## src/rtl/uart_rx_drain.sv

```systemverilog
// uart_rx_drain
// Bus-master drain engine for the buffered UART receiver. Polls the
// receiver status register, pops bytes from its data register, packs them
// little-endian into 32-bit words and writes the words to memory through a
// ready/valid write port. A drain ends on word count, idle timeout,
// receiver error or abort, and signals completion with a DONE pulse.
//
// Optional feature: define RX_DRAIN_TERM_EN to end the drain when a byte
// equal to TERM_CHAR is received. That byte is stored with the word before
// the drain ends. With the macro undefined, TERM_CHAR is ignored.
//
// Ports
//   CLK, RESET_N         clock, synchronous active-low reset
//   START, ABORT         begin drain (pulse), stop at next safe point
//   BASE_ADDR            first word address (bits [1:0] forced to 0)
//   MAX_WORDS            words to collect, 0 = unlimited
//   TIMEOUT              empty polls before finishing, 0 = never
//   TERM_CHAR            terminator byte (RX_DRAIN_TERM_EN only)
//   RX_RE/RX_WE/RX_A     receiver read strobe, write strobe, address (1=status)
//   RX_RD                receiver read data (combinational on RX_A)
//   MEM_WE/ADDR/WD/BE    memory write request, held until MEM_READY
//   MEM_READY            write accepted this cycle
//   BUSY, DONE, ERR      status: in progress, completion pulse, sticky error
//   WORD_COUNT           words written in the current or last drain
//
// state  | meaning
// IDLE   | waiting for START
// POLL   | read status, choose error / abort / pop / idle count
// POP    | read one byte from the FIFO head into the current lane
// WRITE  | hold memory write until accepted
// FLUSH  | write any partial word, then finish
// CLEAR  | clear receiver flags and FIFO after an error
// FIN    | DONE pulse, back to IDLE

module uart_rx_drain #(
  parameter int LW = 12,
  parameter int TW = 16
) (
  input  logic          CLK,
  input  logic          RESET_N,
  input  logic          START,
  input  logic          ABORT,
  input  logic [31:0]   BASE_ADDR,
  input  logic [LW-1:0] MAX_WORDS,
  input  logic [TW-1:0] TIMEOUT,
  input  logic [7:0]    TERM_CHAR,
  output logic          RX_RE,
  output logic          RX_WE,
  output logic          RX_A,
  input  logic [31:0]   RX_RD,
  output logic          MEM_WE,
  output logic [31:0]   MEM_ADDR,
  output logic [31:0]   MEM_WD,
  output logic [3:0]    MEM_BE,
  input  logic          MEM_READY,
  output logic          BUSY,
  output logic          DONE,
  output logic          ERR,
  output logic [LW-1:0] WORD_COUNT
);

  typedef enum logic [2:0] {
    S_IDLE,
    S_POLL,
    S_POP,
    S_WRITE,
    S_FLUSH,
    S_CLEAR,
    S_FIN
  } state_t;

  state_t        state, state_nxt;
  logic [LW-1:0] max_words_q;
  logic [TW-1:0] timeout_q;
  logic [TW-1:0] idle_cnt;
  logic [TW-1:0] idle_inc;
  logic [1:0]    lane;
  logic          from_flush;
  logic [LW-1:0] cnt_inc;
  logic [LW-1:0] cnt_sat;
  logic          last_word;
  logic          rx_err;
  logic          rx_not_empty;
  logic          term_hit;
  logic          unused_rd;

  assign rx_err       = RX_RD[30] | RX_RD[29];
  assign rx_not_empty = RX_RD[31];
  assign unused_rd    = ^RX_RD[28:8];

  assign idle_inc  = idle_cnt + TW'(1);
  assign cnt_inc   = WORD_COUNT + LW'(1);
  assign cnt_sat   = (&WORD_COUNT) ? WORD_COUNT : cnt_inc;
  assign last_word = (max_words_q != '0) && (cnt_inc == max_words_q);

`ifdef RX_DRAIN_TERM_EN
  assign term_hit = (RX_RD[7:0] == TERM_CHAR);
`else
  logic unused_term;
  assign unused_term = ^TERM_CHAR;
  assign term_hit    = 1'b0;
`endif

  always_ff @(posedge CLK) begin
    if (!RESET_N) begin
      state <= S_IDLE;
    end else begin
      state <= state_nxt;
    end
  end

  always_comb begin
    state_nxt = state;
    RX_RE     = 1'b0;
    RX_WE     = 1'b0;
    RX_A      = 1'b0;
    MEM_WE    = 1'b0;
    BUSY      = 1'b1;
    DONE      = 1'b0;
    case (state)
      S_IDLE: begin
        BUSY = 1'b0;
        if (START) state_nxt = S_POLL;
      end
      S_POLL: begin
        RX_A = 1'b1;
        if (rx_err)            state_nxt = S_CLEAR;
        else if (ABORT)        state_nxt = S_FLUSH;
        else if (rx_not_empty) state_nxt = S_POP;
        else if ((timeout_q != '0) && (idle_inc == timeout_q))
                               state_nxt = S_FLUSH;
      end
      S_POP: begin
        RX_RE = 1'b1;
        // a terminator in the last lane still completes the word via WRITE;
        // from_flush then routes WRITE to FIN
        if (lane == 2'd3)  state_nxt = S_WRITE;
        else if (term_hit) state_nxt = S_FLUSH;
        else               state_nxt = S_POLL;
      end
      S_WRITE: begin
        MEM_WE = 1'b1;
        if (MEM_READY) begin
          if (last_word || from_flush) state_nxt = S_FIN;
          else                         state_nxt = S_POLL;
        end
      end
      S_FLUSH: begin
        if (MEM_BE != 4'h0) state_nxt = S_WRITE;
        else                state_nxt = S_FIN;
      end
      S_CLEAR: begin
        RX_A      = 1'b1;
        RX_WE     = 1'b1;
        state_nxt = S_FIN;
      end
      S_FIN: begin
        BUSY      = 1'b0;
        DONE      = 1'b1;
        state_nxt = S_IDLE;
      end
      default: state_nxt = S_IDLE;
    endcase
  end

  always_ff @(posedge CLK) begin
    if (!RESET_N) begin
      max_words_q <= '0;
      timeout_q   <= '0;
      idle_cnt    <= '0;
      lane        <= 2'd0;
      from_flush  <= 1'b0;
      MEM_ADDR    <= 32'd0;
      MEM_WD      <= 32'd0;
      MEM_BE      <= 4'h0;
      ERR         <= 1'b0;
      WORD_COUNT  <= '0;
    end else begin
      case (state)
        S_IDLE: begin
          if (START) begin
            max_words_q <= MAX_WORDS;
            timeout_q   <= TIMEOUT;
            idle_cnt    <= '0;
            lane        <= 2'd0;
            from_flush  <= 1'b0;
            MEM_ADDR    <= {BASE_ADDR[31:2], 2'b00};
            MEM_WD      <= 32'd0;
            MEM_BE      <= 4'h0;
            ERR         <= 1'b0;
            WORD_COUNT  <= '0;
          end
        end
        S_POLL: begin
          if (!rx_err && !ABORT) begin
            if (rx_not_empty) idle_cnt <= '0;
            else              idle_cnt <= idle_inc;
          end
        end
        S_POP: begin
          MEM_WD[{lane, 3'b000} +: 8] <= RX_RD[7:0];
          MEM_BE[lane]                <= 1'b1;
          lane                        <= lane + 2'd1;
          if (term_hit) from_flush <= 1'b1;
        end
        S_WRITE: begin
          if (MEM_READY) begin
            WORD_COUNT <= cnt_sat;
            MEM_ADDR   <= MEM_ADDR + 32'd4;
            MEM_WD     <= 32'd0;
            MEM_BE     <= 4'h0;
          end
        end
        S_FLUSH: begin
          from_flush <= 1'b1;
        end
        S_CLEAR: begin
          ERR    <= 1'b1;
          MEM_WD <= 32'd0;
          MEM_BE <= 4'h0;
          lane   <= 2'd0;
        end
        default: ;
      endcase
    end
  end

endmodule

```

## config.mk

```make
export PLATFORM = ihp-sg13g2
export DESIGN_NAME = uart_rx_drain
export DESIGN_NICKNAME = d
export VERILOG_FILES = /design/src/rtl/uart_rx_drain.sv
export SDC_FILE = /design/constraint.sdc
export NUM_CORES = 1
export LEC_CHECK = 0
export BUFFER_PORTS_ARGS = -buffer_cell sg13g2_buf_2
export CAP_MARGIN = 20
export CORE_MARGIN = 24
export CORE_UTILIZATION = 25
export DETAILED_ROUTE_END_ITERATION = 7
export GPL_ROUTABILITY_DRIVEN = 0
export MAX_ROUTING_LAYER = Metal4
export PLACE_DENSITY = 0.5
export SYNTH_ARGS = -nofsm -noshare
export SYNTH_HDL_FRONTEND = slang
export SYNTH_SLANG_ARGS = --single-unit
```

## constraint.sdc

```tcl
create_clock -name CLK -period 2.1 [get_ports CLK]
set_input_delay 0.21 -clock CLK [delete_from_list [all_inputs] [get_ports CLK]]
set_output_delay 0.21 -clock CLK [all_outputs]
set_load 0.005 [all_outputs]
```

== Yosys cells after proc, flatten, opt, wreduce, memory -nomap -nowiden ==
Cells that the tools add are included.
Cells by class
  bitwise operators: 2
  eq/ne operators: 14
  magnitude comparators: 2
  muxes and demuxes: 41
  reduce and logical (&&, ||, !) cells: 29
  add/sub/neg operators: 5
  shift operators: 2
Operators by type and width (count)
  $mux W32: 4
  $pmux W32 S4: 1
  $pmux W32 S2: 1
  $mux W16: 3
  $mux W12: 3
  $add A32 B3 Y32 const B: 1
  $bwmux W32: 1
  $pmux W16 S2: 1
  $shift A8 B7 Y32 const A: 1
  $shiftx A8 B7 Y32: 1
  $mux W3: 8
  $pmux W12 S2: 1
  $pmux W3 S6: 1
  $add A16 B1 Y16 const B: 1
  $eq A16 B16 Y1: 1
  $pmux W4 S4: 1
  $reduce_bool A16 Y1: 1
  $add A12 B1 Y12 const B: 1
  $eq A12 B12 Y1: 1
  $reduce_and A12 Y1: 1
  $reduce_and A3 Y1: 4
  $reduce_bool A12 Y1: 1
  $eq A3 B3 Y1 const B: 3
  $mux W1: 8
  26 further kinds: 45
Storage, ports and cells
  logic and storage cells: 106
  output and inout port bits: 87
  bits in registers: 131

== Depth between registers and ports, before layout ==
Gate-level depths: netlist (run 1).
  word-level depth: 8
  depth in mapped cells: 11

== Least setup slack after synthesis (run 1) ==
No wires, ideal clock.
  path kind: register to register
  start: register idle_cnt[5]
  end: register state[0]
  buffers on the path: 3
  setup slack: 461 ps
  clock period less this slack: 1639 ps
  data required time: 1963 ps
  data arrival time: 1502 ps
  stages on the path, launching flop included: 11
  path through: dfrbpq_1 -> buf_16 -> and4_1 -> buf_8 -> and4_1 -> buf_1 -> mux2_2 -> a221oi_1 -> nand4_1 -> a22oi_1 -> a221oi_1
On the way
  cells in the longest elaborated chain, start to end: 5
Ends and longest elaborated chain
  start: declaration: line 75  | logic [TW-1:0] idle_cnt;
  start signal: assignment: line 197  | else idle_cnt <= idle_inc;
  $add A16 B1 Y16: line 91  | assign idle_inc = idle_cnt + TW'(1);
  $eq A16 B16 Y1: line 130  | else if ((timeout_q != '0) && (idle_inc == timeout_q))
  $logic_and A1 B1 Y1: line 130
  $ne A5 B5 Y1 (no source line)
  $reduce_and A3 Y1 (no source line)
  end signal: assignment: line 108  | state <= state_nxt;
  end: declaration: line 72  | state_t state, state_nxt;
No other way between the ends.
A chain may end at the register's enable or synchronous reset.

== Worst setup path after layout (run 1) ==
  start: register idle_cnt[2]
  end: register state[0]
The elaborated chain is that of the path after synthesis.

==> results.md, run 1 <==
## Status
* **run status** finished, violations left
* **violations in the final reports** max-fanout violations

## Clock network
* **clock root buffer** sg13g2_buf_8
* **post_cts resized** 0
* **total CTS buffers** 49
* **clock sink total** 129
* **TritonCTS clock tree** done
* **H-tree level count** 5
* **clock input transition at the sequential cells of the worst setup and hold paths** 0.02 ns
* **later-pin clock latency in the skew report** 0.37 ns
* **maximum clock insertion buffer count** 3

## Drt
* **Vias/cell** 5.77
* **DRT Pass-1 Iters** 4
* **DR WL/cell** 29.0 um
* **routed wire length** 36300 um
* **Remaining DRCs** 0
* **number of vias in the routed layout** 7221
* **number of nets still failing antenna checks after routing** 0
* **DR iter-0 viols** 335

## Die
* **io pins** 192
* **die extent in x** 285 um
* **standard-cell row count** 62
* **full die area** 81400 sq um
* **tap cell count** 0
* **initial standard-cell utilization of the core** 25.3%
* **floorplan core area** 55600 sq um
* **die height** 285 um

## Worst setup path
* **cell mode on critical path** sg13g2_a221oi_1
* **slowest library cell on the worst path** sg13g2_and4_1
* **maximum fanout encountered on the critical timing path** 6
* **critical path class** reg -> reg
* **CP endpoint kind** flip-flop
* **required arrival time at the worst endpoint** 2.32 ns
* **Critical Path, Cell by Cell** and3_2 -> and4_1 -> mux2_2 -> a221oi_1 -> nand4_1 -> buf_1 -> a22oi_1 -> a221oi_1
* **highest cell delay on the worst timing path** 0.27 ns
* **Startpoint Class** flip-flop
* **critical path data arrival time** 2.03 ns

## Cells and area
* **most used cells in the layout excluding fill and tap cells** sg13g2_buf_2, sg13g2_dfrbpq_1, sg13g2_tiehi
* **share of cells above drive strength 1** 17.6%
* **leading cell type in the layout, fill and taps excluded** sg13g2_buf_2
* **Total Nets Final** 1357
* **Area Overhead vs Synth** 25.5%
* **n_diodes** 0

## Logic synthesis
* **sequential fraction of the synthesis area** 44.9%
* **gate count of the mapped netlist** 925
* **mean post-synth cell area** 15.2 sq um
* **Mapped Area** 14100 sq um
* **synth unique cells** 41
* **Synth Flop Type** sg13g2_dfrbpq_1
* **total of warnings raised by yosys** 1
* **Yosys reg bits** 129

## STA
* **Setup TNS Final** 0 ns
* **Max Clk Rate** 554 MHz
* **tightest slew margin relative to the limit** 80.8%
* **Final setup violation count** 0
* **Hold Violations, Final** 0
* **Final period util** 86.0%
* **max-slew violations** 0
* **final worst clock skew** 0.0153 ns
* **worst hold slack** 0.0293 ns
* **pins over their fanout limit** 1
* **post-layout minimum cycle time** 1.81 ns
* **worst slew pin tran** 0.482 ns
* **RSZ-0062 raised after global routing** no

## GRT
* **most crowded layer after global routing** Metal2
* **vias in the first global route** 7555
* **total global-route track usage** 8.06%
* **Congestion Overflow GR** 0
* **global-route Metal2 utilization** 13.5%
* **initial antenna violation count** 0
* **Metal4 Use GR** 0%
* **maximum number of pins on one net before global-route repair** 17
* **wire length of the first global-routing pass** 54200 um
* **Metal3 routing resource usage after global routing** 10.1%

## Power
* **part of the power in registers** 45.8%
* **power share of the combinational group** 16.2%
* **Net Sw Frac** 23.3%
* **Leak Pwr** 2450 nW
* **internal power component** 6.46 mW
* **peak supply drop** 6.55 mV
* **net switching power** 1.96 mW
* **clock group share of total power** 38.0%
* **pwr/cell area** 477 nW/um^2

## Place
* **half-perimeter wire length after placement** 28600 um
* **count of port buffers added during placement** 158

## Job
* **max-capacitance violation count** 0

## Min path
* **path class of the lowest-slack min-delay path** in -> reg

==> what timing repair did <==
item                                   CTS  global route
endpoints found under the hold margin   10             6
setup buffers                            0             0
hold buffers                            10             6
==> area by class of cell <==
class                           instances  area, sq um
Fill cell                            3743        37900
Timing Repair Buffer                  246         2220
Inverter                               25          140
Multi-Input combinational cell        670         6520
Clock inverter                          1         5.44
Tie cell                              131          951
Sequential cell                       129         6320
Clock buffer                           49         1500
==> cells by family (layout without fill, tap and decap cells) <==
group | count (synthesis) | after routing | share of synthesized area (%)
flops | 129 | 129 | 44.9
buf+inv | 124 | 321 | 8.62
xor+xnor | 37 | 37 | 3.82
mux | 10 | 10 | 1.33
other cells | 2 | 131 | 0.103
simple gates | 400 | 400 | 25.1
compound gates | 223 | 223 | 16.1
==> power by group through the flow <==
stage | combinational, mW | sequential [mW] | clock, mW
3_3_place_gp | 1.36 | 3.88 | 0
4_1_cts | 1.39 | 3.86 | 3.26
6_report | 1.37 | 3.86 | 3.20
2_1_floorplan | 0.944 | 3.80 | 0
5_1_grt | 1.55 | 3.89 | 3.40
3_5_place_dp | 1.37 | 3.89 | 0
==> worst max-delay path: cells and delay by family, from the launching register on <==
family | cells | cell delay (ns)
simple gates | 3 | 0.64
compound gates | 3 | 0.43
flops | 1 | 0.25
mux | 1 | 0.21
buf+inv | 1 | 0.13
==> final timing paths <==
kind | from | endpoint | slack, ns | cells past startpoint
hold / removal | MAX_WORDS[6] | max_words_q[6] | 0.03 | 3
hold reg to reg | MEM_BE[2] | MEM_BE[2] | 0.30 | 2
setup / recovery | idle_cnt[2] | state[0] | 0.29 | 8
setup reg to reg | idle_cnt[2] | state[0] | 0.29 | 8
==> synthesized netlist by cell type, types with 2 or more instances <==
cell type	number	area share [%]
sg13g2_a221oi_1	25	2.6
sg13g2_nor2b_1	22	1.4
sg13g2_nand2_1	102	5.3
sg13g2_nor4_1	19	1.5
sg13g2_a21oi_1	90	5.8
sg13g2_buf_4	11	1.1
sg13g2_mux2_2	3	0.43
sg13g2_xor2_1	5	0.52
sg13g2_xnor2_1	32	3.3
sg13g2_o21ai_1	53	3.4
sg13g2_a22oi_1	48	3.7
sg13g2_and4_1	10	1.0
sg13g2_mux2_1	7	0.90
sg13g2_nand4_1	19	1.5
sg13g2_buf_8	13	2.2
sg13g2_buf_1	61	3.1
sg13g2_nand3b_1	15	1.4
sg13g2_nor2_1	102	5.3
sg13g2_nor3_1	26	1.7
sg13g2_inv_2	2	0.10
sg13g2_dfrbpq_1	129	45
sg13g2_and3_1	8	0.72
sg13g2_nand2b_1	15	0.97
sg13g2_buf_2	13	0.84
sg13g2_inv_1	23	0.89
sg13g2_and2_1	21	1.4
sg13g2_or2_1	4	0.26
sg13g2_a21o_1	7	0.63
sg13g2_nand3_1	26	1.7
sg13g2_or3_1	3	0.27
==> per-stage QoR <==
| step | worst slack [ns] | cells | util [%] | power [mW] | cell area, sq um |
|---|---|---|---|---|---|
| after CTS | 0.258 | 1245 | 31.6 | 8.50 | 17600 |
| after global placement | 0.271 | 1185 | 28.6 | 5.25 | 15900 |
| after global routing | 0.127 | 1251 | 31.8 | 8.84 | 17700 |
| after detailed placement | 0.282 | 1185 | 28.6 | 5.26 | 15900 |
| after floorplan | 0.461 | 1054 | - | 4.75 | 15000 |
| final | 0.295 | 1251 | 31.8 | 8.43 | 17700 |
==> registers in the layout (all words and copies together), names as in the netlist <==
signal / flops
MEM_BE: 4
max_words_q: 12
state: 3
MEM_WD: 32
timeout_q: 16
idle_cnt: 16
lane: 2
from_flush: 1
WORD_COUNT: 12
MEM_ADDR: 30
ERR: 1
==> layer usage <==
layer | routed length, um | up-vias
Metal5 | 0 | -
Metal3 | 17100 | 68
Metal2 | 18800 | 3308
Metal1 | - | 3845
Metal4 | 384 | 0
Power figures use the tool's default switching activity.
==> run 2: changes to the inputs <==
ABC_AREA = 1   (was unset)
SKIP_CTS_REPAIR_TIMING = 1   (was unset)
==> results.md, run 2 <==
## Status
* **run status** finished, violations left
* **violations in the final reports** max-fanout violations, negative setup slack

## Drt
* **Remaining DRCs** 0, unchanged
* **number of nets still failing antenna checks after routing** 0, unchanged
* **DRT Pass-1 Iters** 4, unchanged
* **DR WL/cell** 25.9 um, -11%
* **number of vias in the routed layout** 6515, -9.8%
* **DR iter-0 viols** 243, -27%
* **routed wire length** 32400 um, -11%
* **Vias/cell** 5.21, -9.7%

## Die
* **die extent in x** 271 um, -5.1%
* **die height** 271 um, -5.1%
* **initial standard-cell utilization of the core** 25.4%, +0.11 points
* **floorplan core area** 48700 sq um, -12%
* **tap cell count** 0, unchanged
* **standard-cell row count** 58, -6.5%
* **io pins** 192, unchanged
* **full die area** 73200 sq um, -10%

## Logic synthesis
* **Yosys reg bits** 129, unchanged
* **gate count of the mapped netlist** 833, -9.9%
* **area fraction in compound gates after synthesis** 16.2%, +0.038 points
* **top-area cell type share of the netlist area** 51.0%, +6.1 points
* **total of warnings raised by yosys** 1, unchanged
* **synth unique cells** 29, -29%
* **share of synthesized cell area in and, or, nand and nor gates** 20.6%, -4.5 points
* **sequential fraction of the synthesis area** 51.0%, +6.1 points
* **cell type with the highest aggregate area in the netlist** sg13g2_dfrbpq_1
* **most instantiated cells after synthesis** sg13g2_nand2_1, sg13g2_dfrbpq_1, sg13g2_a21oi_1
* **Mapped Area** 12400 sq um, -12%
* **main combinational cell family by area after synthesis** simple AND/OR/NAND/NOR gates
* **Synth Flop Type** sg13g2_dfrbpq_1
* **leading cell types by total area after synthesis** sg13g2_dfrbpq_1, sg13g2_a21oi_1, sg13g2_nand2_1
* **fraction of synthesized cell area in xor and xnor cells** 4.57%, +0.75 points
* **mean post-synth cell area** 14.9 sq um, -2.2%
* **most frequent cell after synthesis** sg13g2_nand2_1
* **share of cell area taken by muxes after synthesis** 0%, -1.3 points

## Cells and area
* **design area** 17000 sq um, -3.7%
* **n_diodes** 0, unchanged
* **biggest regs** MEM_WD (32), MEM_ADDR (30)
* **footprint of the multi-input gates** 5230 sq um, -20%
* **Total Nets Final** 1355, -0.15%
* **share of cells above drive strength 1** 20.0%, +2.4 points
* **max reg flops** 32, unchanged
* **Register Area** 6320 sq um, about the same
* **largest reg by FF count** MEM_WD
* **leading cell type in the layout, fill and taps excluded** sg13g2_buf_2
* **filler cell count in the final layout** 3276, -12%
* **most used cells in the layout excluding fill and tap cells** sg13g2_buf_2, sg13g2_tiehi, sg13g2_dfrbpq_1, sg13g2_nand2_1, sg13g2_a21oi_1
* **Util after Layout** 34.9%, +3.1 points
* **Area Overhead vs Synth** 37.3%

## Clock network
* **TritonCTS clock tree** done
* **clock root buffer** sg13g2_buf_8
* **maximum clock insertion buffer count** 3, unchanged
* **clock sink total** 129, unchanged
* **total CTS buffers** 49, unchanged
* **clock input transition at the sequential cells of the worst setup and hold paths** 0.02 ns, about the same
* **later-pin clock latency in the skew report** 0.37 ns, about the same
* **H-tree level count** 5, unchanged

## Place
* **Post-DP Area** 15200 sq um, -4.5%
* **count of port buffers added during placement** 158, unchanged
* **half-perimeter wire length after placement** 25700 um, -10%

## Worst setup path
* **maximum fanout encountered on the critical timing path** 6, unchanged
* **endpoint of the most critical register-to-register path** MEM_ADDR[27]
* **critical path data arrival time** 2.46 ns, +0.43 ns
* **required arrival time at the worst endpoint** 2.34 ns, +0.02 ns
* **cell depth of the worst flop-to-flop path** 17, +9
* **worst flop-to-flop path startpoint** MEM_ADDR[4]
* **CP endpoint kind** flip-flop
* **Worst Setup EP** MEM_ADDR[27]
* **reg-to-reg setup timing slack** -0.12 ns, -0.42 ns
* **Setup crit start** MEM_ADDR[4]
* **critical path class** reg -> reg
* **Startpoint Class** flip-flop

## Power
* **peak supply drop** 15.4 mV, +140%
* **pwr/cell area** 554 nW/um^2, +16%
* **Power, Total** 9.42 mW, +12%
* **Leak Pwr** 2050 nW, -16%

## STA
* **worst slew pin tran** 0.330 ns, -0.153 ns
* **Final setup violation count** 7, +7
* **final worst clock skew** 0.00416 ns, -0.0111 ns
* **tightest slew margin relative to the limit** 86.9%, +6.1 points
* **Final period util** 106%, +20 points
* **pins over their fanout limit** 1, unchanged
* **worst hold slack** 0.0191 ns, -0.0102 ns
* **RSZ-0062 raised after global routing** yes
* **post-layout minimum cycle time** 2.22 ns, +0.418 ns
* **worst setup margin** -0.123 ns, -0.418 ns
* **Max Clk Rate** 450 MHz, -19%
* **max-slew violations** 0, unchanged
* **Hold Violations, Final** 0, unchanged

## Min path
* **hold path depth** 3, unchanged
* **path class of the lowest-slack min-delay path** in -> reg

## GRT
* **Congestion Overflow GR** 0, unchanged
* **initial antenna violation count** 0, unchanged
* **maximum number of pins on one net before global-route repair** 17, unchanged
* **wire length of the first global-routing pass** 47600 um, -12%
* **vias in the first global route** 6759, -11%
* **total global-route track usage** 7.97%, -0.091 points

## Job
* **max-capacitance violation count** 0, unchanged

-- run 2: layer usage --
layer,vias up,wire [um],GRT usage (%)
Metal4,0,230,0
Metal2,2872,16700,13.2
Metal5,-,0,-
Metal3,56,15500,10.1
Metal1,3587,-,-
-- run 2: cell families after synthesis --
family | after synthesis
simple gates | 310
compound gates | 207
buf+inv | 146
flops | 129
xor+xnor | 39
other cells | 2
-- run 2: final cells by class --
type                            count  area share, %
Clock inverter                      1         0.0320
Timing Repair Buffer              276           14.1
Tie cell                          131           5.59
Sequential cell                   129           37.2
Clock buffer                       50           8.89
Inverter                          107           3.48
Multi-Input combinational cell    556           30.8
-- run 2: worst min path at each step --
| stage | from | to | slack, ns |
|---|---|---|---|
| final | TIMEOUT[0] | timeout_q[0] | 0.02 |
| after global routing | TIMEOUT[0] | timeout_q[0] | 0.0004 |
| after global placement | from_flush | from_flush | 0.29 |
| after floorplan | from_flush | from_flush | 0.27 |
| after CTS | TIMEOUT[8] | timeout_q[8] | -0.02 |
| after detailed placement | from_flush | from_flush | 0.29 |
-- run 2: report_power, final --
part | switching (mW) | total [mW] | internal [mW]
registers | 0.222 | 4.15 | 3.93
logic | 1.32 | 2.06 | 0.742
clock network | 0.950 | 3.21 | 2.26
-- run 2: critical path, stage by stage (launching register included) --
cell and delay [ns]:
sg13g2_dfrbpq_1 0.17, sg13g2_nand3_1 0.14, sg13g2_nor3_2 0.13, sg13g2_nand4_1 0.17, sg13g2_nor3_2 0.12, sg13g2_nand4_1 0.15
sg13g2_nor3_2 0.11, sg13g2_nand4_1 0.11, sg13g2_buf_4 0.11, sg13g2_nor3_2 0.12, sg13g2_nand4_1 0.12, sg13g2_buf_2 0.11
sg13g2_nor3_2 0.16, sg13g2_buf_1 0.13, sg13g2_nand2_2 0.05, sg13g2_buf_1 0.07, sg13g2_nand3_1 0.05, sg13g2_a21oi_1 0.06
-- run 2: per-stage QoR --
step | setup WS [ns] | std cells | setup TNS, ns
CTS | -0.174 | 1230 | -1.26
finish | -0.123 | 1250 | -0.632
global placement | -0.130 | 1179 | -0.920
floorplan | -0.233 | 962 | -1.02
detailed placement | -0.160 | 1179 | -1.18
global route | -0.345 | 1250 | -2.78
==> run 3: changes to the inputs <==
BUFFER_PORTS_ARGS = unset   (was -buffer_cell sg13g2_buf_2)
CORE_UTILIZATION = 50   (was 25)
DONT_BUFFER_PORTS = 1   (was unset)
PLACE_DENSITY = 0.75   (was 0.5)
==> results.md, run 3 (synthesized netlist as in run 2, its figures left out) <==
## Status
* **run status** finished, violations left
* **violations in the final reports** max-fanout violations, negative setup slack

## Drt
* **number of nets still failing antenna checks after routing** 0, unchanged
* **DR WL/cell** 26.1 um, +0.96%
* **Vias/cell** 5.75, +10%
* **number of vias in the routed layout** 6410, -1.6%
* **DR iter-0 viols** 352, +45%
* **DRT Pass-1 Iters** 4, unchanged
* **Remaining DRCs** 0, unchanged
* **routed wire length** 29200 um, -9.9%

## Cells and area
* **filler cell count in the final layout** 1108, -66%
* **n_diodes** 0, unchanged
* **biggest regs** MEM_WD (32), MEM_ADDR (30)
* **most used cells in the layout excluding fill and tap cells** sg13g2_tiehi, sg13g2_dfrbpq_1, sg13g2_nand2_1
* **design area** 16200 sq um, -4.9%
* **leading cell type in the layout, fill and taps excluded** sg13g2_tiehi
* **largest reg by FF count** MEM_WD
* **share of cells above drive strength 1** 8.43%, -12 points
* **Area Overhead vs Synth** 30.5%
* **max reg flops** 32, unchanged
* **Total Nets Final** 1219, -10%

## Worst setup path
* **number of buffers and inverters on the critical path** 3, -1
* **required arrival time at the worst endpoint** 2.34 ns, about the same
* **maximum fanout encountered on the critical timing path** 6, unchanged
* **cell mode on critical path** sg13g2_nor3_2
* **critical path's top delay family** simple AND/OR/NAND/NOR gates
* **Critical Path, Cell by Cell** nand3_1 -> nor3_2 -> nand4_1 -> buf_2 -> nor3_2 -> nand4_1 -> nor3_2 -> nand4_1 -> nor3_2 -> nand4_1 -> nor3_2 -> buf_8 -> buf_1 -> nand2_2 -> nand2_1 -> nand3_1 -> a21oi_1
* **Startpoint Class** flip-flop
* **highest cell delay on the worst timing path** 0.22 ns, +0.05 ns
* **critical path class** reg -> reg
* **CP endpoint kind** flip-flop
* **slowest library cell on the worst path** sg13g2_dfrbpq_2
* **critical path data arrival time** 2.51 ns, +0.05 ns

## STA
* **Hold Violations, Final** 0, unchanged
* **Max Clk Rate** 441 MHz, -2.0%
* **worst slew pin tran** 0.641 ns, +0.311 ns
* **worst setup margin** -0.167 ns, -0.0443 ns
* **pins over their fanout limit** 2, +1
* **Final setup violation count** 7, unchanged
* **RSZ-0062 raised after global routing** yes
* **post-layout minimum cycle time** 2.27 ns, +0.0443 ns
* **max-slew violations** 0, unchanged
* **tightest slew margin relative to the limit** 74.4%, -12 points
* **Final period util** 108%, +2.1 points
* **final worst clock skew** 0.0135 ns, +0.00938 ns

## Die
* **initial standard-cell utilization of the core** 52.2%, +27 points
* **die height** 205 um, -24%
* **io pins** 192, unchanged
* **standard-cell row count** 40, -31%
* **tap cell count** 0, unchanged
* **floorplan core area** 23700 sq um, -51%
* **die extent in x** 205 um, -24%
* **full die area** 42200 sq um, -42%

## Power
* **peak supply drop** 11.4 mV, -26%
* **Power, Total** 9.22 mW, -2.1%
* **Leak Pwr** 582 nW, -72%
* **pwr/cell area** 570 nW/um^2, +2.9%

## Job
* **max-capacitance violation count** 0, unchanged

## GRT
* **initial antenna violation count** 0, unchanged
* **wire length of the first global-routing pass** 42100 um, -11%
* **total global-route track usage** 12.2%, +4.2 points
* **maximum number of pins on one net before global-route repair** 38, +21
* **Congestion Overflow GR** 0, unchanged
* **vias in the first global route** 6131, -9.3%

## Place
* **post-placement setup slack** -0.0840 ns, +0.0758 ns
* **half-perimeter wire length after placement** 21600 um, -16%
* **Post-DP Area** 13600 sq um, -11%
* **count of port buffers added during placement** 0, -100%

## Clock network
* **maximum clock insertion buffer count** 3, unchanged
* **total CTS buffers** 49, unchanged
* **clock root buffer** sg13g2_buf_8
* **clock sink total** 129, unchanged
* **TritonCTS clock tree** done
* **H-tree level count** 5, unchanged
* **later-pin clock latency in the skew report** 0.37 ns, about the same
* **clock input transition at the sequential cells of the worst setup and hold paths** 0.02 ns, about the same

## Min path
* **path class of the lowest-slack min-delay path** in -> reg

run 3: cell count changes in the layout (fill, tap and decap cells not counted), sizes merged:
cell / delta
buf: -180
dlygate4sd3: +45
run 3: final timing paths:
kind                      start         endpoint  slack [ns]  cells after the start
hold reg to reg     idle_cnt[6]      idle_cnt[6]        0.30                      2
hold / removal    MAX_WORDS[11]  max_words_q[11]       0.003                      2
setup / recovery    MEM_ADDR[2]     MEM_ADDR[28]       -0.17                     17
setup reg to reg    MEM_ADDR[2]     MEM_ADDR[28]       -0.17                     17
run 3: metrics by stage:
| stage | hold WS, ns | std cells | setup TNS, ns | utilization (%) |
|---|---|---|---|---|
| floorplan | 0.273 | 962 | -1.02 | - |
| global placement | 0.291 | 999 | -0.0538 | 57.2 |
| detailed placement | 0.294 | 999 | -0.419 | 57.2 |
| CTS | -0.0831 | 1051 | -0.492 | 63.6 |
| global route | 0.00140 | 1115 | -2.57 | 68.1 |
| finish | 0.00295 | 1115 | -0.848 | 68.1 |
run 3: layer usage:
layer	up-vias	global-route usage, %	wire (um)
Metal3	197	14.1	12600
Metal5	-	-	0
Metal1	3324	-	-
Metal4	0	0.146	966
Metal2	2889	21.7	15600
run 3: cell type report:
class                      instances  area [sq um]  area share (%)
inverter                         107           593            3.67
multi-input combinational        556          5250            32.5
clock inverter                     1          5.44          0.0337
timing repair buffer             140          1530            9.45
tie                              131           951            5.88
clock buffer                      51          1520            9.39
sequential                       129          6320            39.1
run 3: where the power goes:
| group | switching, mW | internal (mW) |
|---|---|---|
| sequential | 0.262 | 3.93 |
| clock | 0.915 | 2.27 |
| combinational | 1.20 | 0.646 |
| total | 2.38 | 6.84 |
run 3: worst reg2reg max path: cells and delay by family (launching register included):
family	cells	stage delay, ns
AO/OA/AOI/OAI	1	0.07
buffers and inverters	3	0.32
flip-flops	1	0.22
AND/OR/NAND/NOR	13	1.53
